`config.mk`:
```
export PLATFORM = ihp-sg13g2
export DESIGN_NAME = serial_adder_ctrl
export DESIGN_NICKNAME = d
export VERILOG_FILES = /design/src/rtl/serial_adder_ctrl.sv
export SDC_FILE = /design/constraint.sdc
export NUM_CORES = 1
export LEC_CHECK = 0
export BUFFER_PORTS_ARGS = -buffer_cell sg13g2_buf_4
export CAP_MARGIN = 30
export CORE_AREA = 18 18 99 102
export CTS_CLUSTER_SIZE = 5
export DETAILED_ROUTE_END_ITERATION = 10
export DIE_AREA = 0 0 117 120
export GPL_TIMING_DRIVEN = 0
export PLACE_DENSITY = 0.76
export RECOVER_POWER = 25
export REMOVE_ABC_BUFFERS = 1
export SYNTH_ARGS = -nofsm -noshare
export SYNTH_HDL_FRONTEND = slang
export SYNTH_SLANG_ARGS = --single-unit
```
`constraint.sdc`:
```
create_clock -name clk -period 1.2 [get_ports clk]
set_input_delay 0.06 -clock clk [delete_from_list [all_inputs] [get_ports clk]]
set_output_delay 0.06 -clock clk [all_outputs]
set_load 0.05 [all_outputs]
```
`src/rtl/serial_adder_ctrl.sv`:
```
// Bit-serial adder: one full-adder cell walks the operands LSB first,
// one bit per clock, with a carry flip-flop chaining successive bits.
// Handshake: start in IDLE launches an add, busy covers the WIDTH
// processing cycles, done pulses once when sum/cout are valid.
module serial_adder_ctrl #(
    parameter int WIDTH = 8
) (
    input  logic             clk,
    input  logic             rst_n,
    input  logic             start,
    input  logic [WIDTH-1:0] a,
    input  logic [WIDTH-1:0] b,
    input  logic             cin,
    output logic             busy,
    output logic             done,
    output logic [WIDTH-1:0] sum,
    output logic             cout
);

    // Counter must be at least one bit wide so WIDTH=1 still builds.
    localparam int CNT_W = (WIDTH > 1) ? $clog2(WIDTH) : 1;
    localparam logic [CNT_W-1:0] LAST_BIT = CNT_W'(WIDTH - 1);

    typedef enum logic [1:0] {
        IDLE,
        SHIFT,
        DONE
    } state_t;

    state_t           r_state;
    logic [WIDTH-1:0] r_a;
    logic [WIDTH-1:0] r_b;
    logic [WIDTH-1:0] r_result;
    logic [CNT_W-1:0] r_cnt;
    logic             r_carry;
    logic             r_busy;
    logic             r_done;

    logic             w_a_bit;
    logic             w_b_bit;
    logic             w_sum_bit;
    logic             w_carry_out;

    // The single shared full-adder cell, fed by the bit selected by the counter.
    always_comb begin
        w_a_bit     = r_a[r_cnt];
        w_b_bit     = r_b[r_cnt];
        w_sum_bit   = w_a_bit ^ w_b_bit ^ r_carry;
        w_carry_out = (w_a_bit & w_b_bit) | (w_a_bit & r_carry) | (w_b_bit & r_carry);
    end

    // Control FSM plus datapath registers; all outputs come straight from flops.
    always_ff @(posedge clk) begin
        if (!rst_n) begin
            // NOTE: the operand registers are plain flops, not a memory, so they
            // are cleared here along with the rest of the state; an aborted
            // operation leaves nothing behind.
            r_state  <= IDLE;
            r_a      <= '0;
            r_b      <= '0;
            r_result <= '0;
            r_cnt    <= '0;
            r_carry  <= 1'b0;
            r_busy   <= 1'b0;
            r_done   <= 1'b0;
        end else begin
            // NOTE: non-blocking assignments throughout, so every branch below
            // reads the pre-edge values of r_cnt and r_carry.
            case (r_state)
                IDLE: begin
                    r_done <= 1'b0;
                    if (start) begin
                        r_a     <= a;
                        r_b     <= b;
                        r_carry <= cin;
                        r_cnt   <= '0;
                        r_busy  <= 1'b1;
                        r_state <= SHIFT;
                    end
                end
                SHIFT: begin
                    r_result[r_cnt] <= w_sum_bit;
                    r_carry         <= w_carry_out;
                    r_cnt           <= r_cnt + CNT_W'(1);
                    if (r_cnt == LAST_BIT) begin
                        r_busy  <= 1'b0;
                        r_done  <= 1'b1;
                        r_state <= DONE;
                    end
                end
                DONE: begin
                    // start is deliberately not looked at here: no queuing.
                    r_done  <= 1'b0;
                    r_state <= IDLE;
                end
                default: begin
                    r_busy  <= 1'b0;
                    r_done  <= 1'b0;
                    r_state <= IDLE;
                end
            endcase
        end
    end

    // Result holds in r_result/r_carry until the next accepted start.
    assign busy = r_busy;
    assign done = r_done;
    assign sum  = r_result;
    assign cout = r_carry;

endmodule

```
==> results of run 1 <==
-- per-stage QoR --
stage	worst slack (ps)	util (%)	setup TNS, ps	total power, uW	cells
6_report	-60.0	65.2	-408	2330	259
5_1_grt	-158	65.2	-1260	2420	259
4_1_cts	-36.1	65.4	-246	2340	254
3_5_place_dp	-477	60.4	-5300	1790	238
3_3_place_gp	-435	58.5	-3810	1770	221
2_1_floorplan	-216	-	-1720	1690	191
-- flip-flops by register name, summed over array words and instances (netlist names) --
name	count
cout	1
sum	8
r_b	8
busy	1
r_a	8
r_cnt	3
done	1
r_state	2
-- logic make-up (layout without fill, tap and decap cells) --
| group | Yosys count | in the layout | share of synthesized area (%) |
|---|---|---|---|
| buffers and inverters | 17 | 72 | 5.12 |
| and+or+nand+nor | 70 | 70 | 20.0 |
| DFF | 32 | 32 | 48.6 |
| other | 1 | 32 | 0.225 |
| muxes | 31 | 31 | 19.3 |
| xor gates and xnor gates | 1 | 1 | 0.450 |
| AOI/OAI and AO/OA | 21 | 21 | 6.35 |
-- placed cells by master (no fill, tap or decap), drive strengths merged --
cell type and instances:
buf 68, tiehi 32, dfrbpq 32, mux2 28, and2 18, o21ai 13, nand3 11, nand2 10
nand3b 9, nor2 7, nor3 6, nand2b 4, inv 4, a21oi 4, mux4 3, a21o 2
nor2b 2, xnor2 1, or4 1, a22oi 1, a221oi 1, nor4 1, or2 1
-- layout make-up --
cell class | instances | area, um2
clock buffers | 9 | 131
fillers | 322 | 2230
inverters | 4 | 21.8
multi-input cells | 123 | 1490
flip-flops and latches | 32 | 1570
tie cells | 32 | 232
repair buffers | 59 | 724
-- per-layer routing --
metal   up-vias  GRT usage [%]  part of all wire [%]
Metal3       24           8.63                    42
Metal4        0              0                   1.9
Metal5        -              0                     0
Metal2      569           15.5                    56
Metal1      779              -                     -
-- synth_stat cells (all sizes together), types with 2 or more instances --
| library cell | instances |
|---|---|
| nand3 | 11 |
| nand3b | 9 |
| nor2 | 7 |
| nand2 | 10 |
| inv | 4 |
| a21o | 2 |
| nor2b | 2 |
| mux4 | 3 |
| a21oi | 4 |
| and2 | 18 |
| buf | 13 |
| nor3 | 6 |
| nand2b | 4 |
| o21ai | 13 |
| dfrbpq | 32 |
| mux2 | 28 |
-- worst min-delay path: stages --
cell and delay (ps):
buf_4 60, o21ai_1 80, a221oi_1 70
-- what timing repair did --
| item | 4_1_cts | 5_1_grt |
|---|---|---|
| resized for setup | 24 | 2 |
| pin swaps | 4 | 2 |
| setup buffers | 7 | 5 |
| setup endpoints to repair | 17 | 17 |
| hold buffers | 0 | 0 |
-- path summary, 6_finish.rpt --
path | end | slack [ps]
setup / recovery | sum[0] | -60
hold / removal | cout | 100
setup reg to reg | sum[0] | -60
hold reg to reg | done | 290
-- power by group through the flow --
stage                     logic (uW)  clock network (uW)  registers [uW]
after floorplan                  146                   0            1540
after global placement           232                   0            1540
after detailed placement         256                   0            1530
after CTS                        297                 527            1520
after global routing             330                 570            1520
final                            304                 514            1520
==> reports/results.txt, run 1 <==
post-synth top area share = 48.6%
R2R cell count = 7
Min Hold Slack = 96.1 ps
area delta synth->final = 29.4%
failing checks = setup timing
worst-skew pair later-pin latency = 220 ps
global placement routability congestion = 0.474
status = finished with violations
first-pass GRT wire length = 8770 um
HPWL after detailed placement = 4020 um
number of synthesized register bits = 32
core area = 0.00640 mm2
antenna cell count = 0
hold_sp = start
Metal4 routed WL = 100 um
vias in the first global route = 1417
nets = 281
crit end category = flip-flop
Tap Count = 0
CP Launch Point = r_cnt[0]
sequential element share of the synthesized area = 48.6%
Final Critical Period = 1260 ps
synthesized instance count = 173
Hold Violations, Final = 0
CTS HTree Levels = 3
CP Class = flip-flop to flip-flop
post-synth cell types = 26
IR Drop Worst-Case VDD = 4.50 mV
Rel. slew slack = 88.7%
Worst Path Required = 1290 ps
Crit path largest cell delay = 220 ps
Hold Crit Class = primary input to flip-flop
DIE AREA = 0.0140 mm2
Final Cell Area = 0.00417 mm2
Starting DRT DRC Count = 95
CP top delay family = multiplexers
Clock Skew = 7.33 ps
Post-Syn Area = 0.00323 mm2
final worst-path setup slack = -60.0 ps
root buffer cell = buf_4
GR Overflow Total = 0
sw frac = 16.5%
port buffer count = 30
WL/cell = 20.7 um
power per cell area = 560 mW/mm2
fraction of layout instances using a drive strength above 1 = 17.4%
synth warn = 1
sequential share of power = 65.0%
placed instance area = 0.00387 mm2
RSZ-0062 raised after global routing = yes
Max clock buf depth = 2
slowest CP cell = mux4_1
gr usage total = 5.78%
static leakage = 0.167 uW
critical-path cell list = buf_8 -> mux2_1 -> mux4_1 -> xnor2_1 -> buf_8 -> mux2_1 -> o21ai_1
DRT Wirelength = 5360 um
drt pass-1 iters = 4
Hold Path Depth = 3
combinational power share = 13.0%
cell taking the most area after synthesis = dfrbpq_1
period utilization = 105%
largest cells by area after synthesis = dfrbpq_1 (49%), mux2_1 (16%), and2_1 (5.1%)
Site Rows = 21
Final ANT Viol Nets = 0
IO Pins = 31
initial antenna violation count = 0
clk slew on worst S/H paths = 40 ps
Initial Util = 50.4%
crit path buf inv count = 2
Clock Power Share = 22.0%
pins over their fanout limit = 0
largest net degree at the start of global routing = 9
drt drc = 0
Metal2 Routed Length = 3000 um
number of max-cap violations = 0
TritonCTS Buffers = 9
post-DR vias/cell = 5.30
CTS tree = done
Slew @ Worst Pin = 283 ps
Mean Syn Cell Area = 18.6 um2
Primary FF master, synth = dfrbpq_1
crit path DAT = 1350 ps
Max Freq = 0.794 GHz
Vert. Die Dim = 120 um
Metal3 WL = 2260 um
clock sink total = 32
die width = 117 um
CP Launch Type = flip-flop
NetSw = 384 uW
critical path depth = 7
Max FO, Critical Path = 8
Final Max Slew Viols = 0
Pint = 1950 uW
via count = 1372
final setup fails = 9
Critical R2R Launch = r_cnt[0]
No activity file was read; power rests on OpenSTA's default activity.
==> run 2, diff against run 1 <==
CORE_AREA = 18 18 133 136   (was 18 18 99 102)
DIE_AREA = 0 0 151 154   (was 0 0 117 120)
PLACE_DENSITY = unset   (was 0.76)
==> reports/results.txt, run 2 (synthesized netlist as in run 1, its figures left out) <==
Metal3 WL = 2550 um
Starting DRT DRC Count = 60
Fillers = 869
RSZ-0062 raised after global routing = yes
gr usage total = 3.60%
root buffer cell = buf_4
post-DR vias/cell = 5.25
clk slew on worst S/H paths = 40 ps
power per cell area = 567 mW/mm2
Tap Count = 0
static leakage = 0.575 uW
Max clock buf depth = 2
most common cell after layout, fill and taps aside = buf_4
failing checks = setup timing
GR Overflow Total = 0
Max FO, Critical Path = 8
die width = 151 um
placed instance area = 0.00387 mm2
period utilization = 106%
final worst-path setup slack = -69.7 ps
Sequential cell area = 0.00157 mm2
Worst Path Required = 1300 ps
CP Class = flip-flop to flip-flop
Metal4 routed WL = 71 um
core area = 0.0130 mm2
WL/cell = 22.5 um
Post-CTS Hold Buffers = 0
port buffer count = 30
critical-path cell list = buf_8 -> mux2_1 -> mux4_1 -> xnor2_1 -> buf_8 -> or4_1 -> nand3_1
largest net degree at the start of global routing = 9
Clock Skew = 3.52 ps
Final ANT Viol Nets = 0
Max Freq = 0.788 GHz
crit path buf inv count = 2
Final Cell Area = 0.00409 mm2
Hold Violations, Final = 0
IR Drop Worst-Case VDD = 5.52 mV
final setup fails = 8
CTS HTree Levels = 3
antenna cell count = 0
Metal2 Routed Length = 3080 um
IO Pins = 31
Final Critical Period = 1270 ps
CP top delay family = multiplexers
most frequent cells in the layout = buf_4 (35), tiehi (32), dfrbpq_1 (29)
area delta synth->final = 26.7%
drt pass-1 iters = 4
Final Max Slew Viols = 0
Rel. slew slack = 89.0%
DIE AREA = 0.0233 mm2
Multi-input gate area = 0.00150 mm2
Initial Util = 24.8%
clock sink total = 32
post-route setup TNS = -387 ps
status = finished with violations
HPWL after detailed placement = 4410 um
via count = 1327
vias in the first global route = 1439
Vert. Die Dim = 154 um
pins over their fanout limit = 0
Slew @ Worst Pin = 276 ps
crit end category = flip-flop
initial antenna violation count = 0
first-pass GRT wire length = 9120 um
DRT Wirelength = 5700 um
global placement routability congestion = 0.483
CTS tree = done
Site Rows = 30
TritonCTS Buffers = 9
CP Launch Type = flip-flop
slowest CP cell = mux4_1
number of max-cap violations = 0
crit path DAT = 1370 ps
Crit path largest cell delay = 210 ps
nets = 275
worst-skew pair later-pin latency = 220 ps
Min Hold Slack = 97.8 ps
fraction of layout instances using a drive strength above 1 = 19.0%
Hold Crit Class = primary input to flip-flop
drt drc = 0
cell repeated most along the worst path = buf_8
run 2: metal layers:
metal   global-route usage [%]  part of all wire (%)
Metal5                       0                     0
Metal4                       0                   1.2
Metal3                    6.35                    45
Metal2                    8.19                    54
run 2: worst register-to-register path: stages, from the launching register on:
cell	delay, ps
dfrbpq_2	190
buf_8	80
mux2_1	150
mux4_1	210
xnor2_1	150
buf_8	120
or4_1	200
nand3_1	40
run 2: timing repair:
| item | 4_1_cts | 5_1_grt |
|---|---|---|
| setup buffers | 3 | 3 |
| resized for setup | 21 | 4 |
| pin swaps | 2 | 3 |
| endpoints found under the setup margin | 17 | 16 |
run 2: area by class of cell:
class / instances / share of cell area (%)
Clock buffer: 9 / 3.20
Sequential cell: 32 / 38.5
Timing Repair Buffer: 53 / 15.3
Multi-Input combinational cell: 123 / 36.8
Inverter: 4 / 0.533
Tie cell: 32 / 5.68
run 2: final timing paths:
kind	start	endpoint	slack, ps	cells after the start
max	r_cnt[0]	sum[7]	-70	7
min	start	cout	100	3
max reg2reg	r_cnt[0]	sum[7]	-70	7
min reg2reg	sum[3]	sum[3]	290	2
run 2: metrics by stage:
step           setup slack [ps]  util [%]  cells  power (uW)
2_1_floorplan              -216         -    191        1690
3_3_place_gp               -467      28.8    221        1770
3_5_place_dp               -429      29.8    239        1790
4_1_cts                   -71.0      31.6    250        2330
5_1_grt                    -122      31.4    253        2400
6_report                  -69.7      31.4    253        2320
run 2: report_power, final:
| group | internal, uW | switching (uW) |
|---|---|---|
| Clock | 273 | 241 |
| Combinational | 163 | 122 |
| Sequential | 1500 | 18.9 |
| Total | 1930 | 382 |
==> run 3, diff against run 2 <==
GPL_ROUTABILITY_DRIVEN = 1   (was unset)
SETUP_SLACK_MARGIN = 0.1   (was unset)
==> reports/results.txt, run 3 (synthesized netlist as in run 1, its figures left out) <==
Hold Crit Class = primary input to flip-flop
Max Freq = 0.783 GHz
Final Max Slew Viols = 0
Post-CTS Hold Buffers = 0
port buffer count = 30
most common cell after layout, fill and taps aside = buf_4
Vert. Die Dim = 154 um
HPWL after detailed placement = 4410 um
core area = 0.0130 mm2
Starting DRT DRC Count = 63
via count = 1331
drt drc = 0
die width = 151 um
Hold Path Depth = 3
Slew @ Worst Pin = 290 ps
hold worst-path end = r_b[1]
Final ANT Viol Nets = 0
minimum setup slack among reg-to-reg paths = -80 ps
final setup fails = 8
Metal2 Routed Length = 3170 um
Max FO, Critical Path = 8
crit end category = flip-flop
CTS HTree Levels = 3
Metal2 usage = 8.50%
CP Class = flip-flop to flip-flop
DIE AREA = 0.0233 mm2
Critical R2R Launch = r_cnt[0]
worst-skew pair later-pin latency = 220 ps
antenna cell count = 0
drt pass-1 iters = 3
final worst-path setup slack = -76.5 ps
worst flop-to-flop path endpoint = sum[7]
period utilization = 106%
hold_sp = b[1]
IO Pins = 31
Site Rows = 30
area delta synth->final = 28.3%
Tap Count = 0
global route hottest layer = Metal2
first-pass GRT wire length = 9270 um
pins over their fanout limit = 0
IR Drop Worst-Case VDD = 5.53 mV
Worst Path Required = 1300 ps
GRT Metal4 Usage = 0%
DRT Wirelength = 5780 um
clk slew on worst S/H paths = 40 ps
initial antenna violation count = 0
status = finished with violations
RSZ-0062 raised after global routing = yes
most frequent cells in the layout = buf_4 (35), tiehi (32), dfrbpq_1 (29)
fraction of layout instances using a drive strength above 1 = 19.1%
largest net degree at the start of global routing = 9
Clock Skew = 3.70 ps
crit path DAT = 1380 ps
failing checks = setup timing
power per cell area = 561 mW/mm2
Final Critical Period = 1280 ps
gr usage total = 3.66%
post-DR vias/cell = 5.20
CP Launch Type = flip-flop
Rel. slew slack = 88.4%
Max clock buf depth = 2
R2R cell count = 7
Metal3 WL = 2580 um
GRT Metal3 Usage = 6.32%
GR Overflow Total = 0
Fillers = 867
Initial Util = 24.8%
Final Cell Area = 0.00414 mm2
global placement routability congestion = 0.483
CTS tree = done
TritonCTS Buffers = 9
Metal4 routed WL = 31 um
root buffer cell = buf_4
vias in the first global route = 1455
static leakage = 0.572 uW
DP Worst Slack = -429 ps
number of max-cap violations = 0
placed instance area = 0.00387 mm2
clock sink total = 32
WL/cell = 22.6 um
Hold Violations, Final = 0
nets = 278
CP Launch Point = r_cnt[0]
[run 3: cell count changes in the layout (fill, tap and decap cells not counted), sizes merged]
cell / previous run / this run
buf: 62 / 65
[run 3: stage by stage]
stage	setup TNS [ps]	hold WS [ps]	instances	power (uW)	utilization, %
2_1_floorplan	-1720	147	191	1690	-
3_3_place_gp	-3920	286	221	1770	28.8
3_5_place_dp	-5400	289	239	1790	29.8
4_1_cts	-493	86.8	252	2340	31.9
5_1_grt	-1000	83.6	256	2410	31.8
6_report	-451	97.8	256	2320	31.8
[run 3: power breakdown]
| group | switching (uW) | total [uW] | internal [uW] |
|---|---|---|---|
| clock | 241 | 515 | 273 |
| combinational | 124 | 293 | 169 |
| sequential | 18.8 | 1520 | 1500 |
| total | 384 | 2320 | 1940 |
[run 3: per-layer routing]
metal	part of all wire, %	vias up
Metal5	0	-
Metal4	0.54	0
Metal1	-	774
Metal3	45	11
Metal2	55	546
[run 3: how the worst max path moves through the flow]
stage / endpoint / slack (ps)
2_1_floorplan: sum[0] / -220
3_3_place_gp: sum[6] / -470
3_5_place_dp: sum[4] / -430
4_1_cts: sum[0] / -70
5_1_grt: sum[6] / -130
6_report: sum[7] / -80
[run 3: layout make-up]
| cell class | instances | area, um2 | share of cell area [%] |
|---|---|---|---|
| timing repair buffer | 56 | 680 | 16.4 |
| clock buffer | 9 | 131 | 3.16 |
| multi-input combinational | 123 | 1500 | 36.3 |
| sequential | 32 | 1570 | 38.0 |
| inverter | 4 | 21.8 | 0.526 |
| tie | 32 | 232 | 5.61 |
[run 3: what timing repair did]
item                       in CTS  in global routing
resized for setup              25                  2
pin swaps                       2                  5
setup buffers                   4                  4
setup endpoints to repair      24                 21
[run 3: worst max-delay path, stage by stage, from the launching register on]
cell	delay [ps]
dfrbpq_2	200
buf_8	80
mux2_1	150
mux4_1	210
xnor2_1	150
buf_8	120
or4_1	200
nand3_1	40
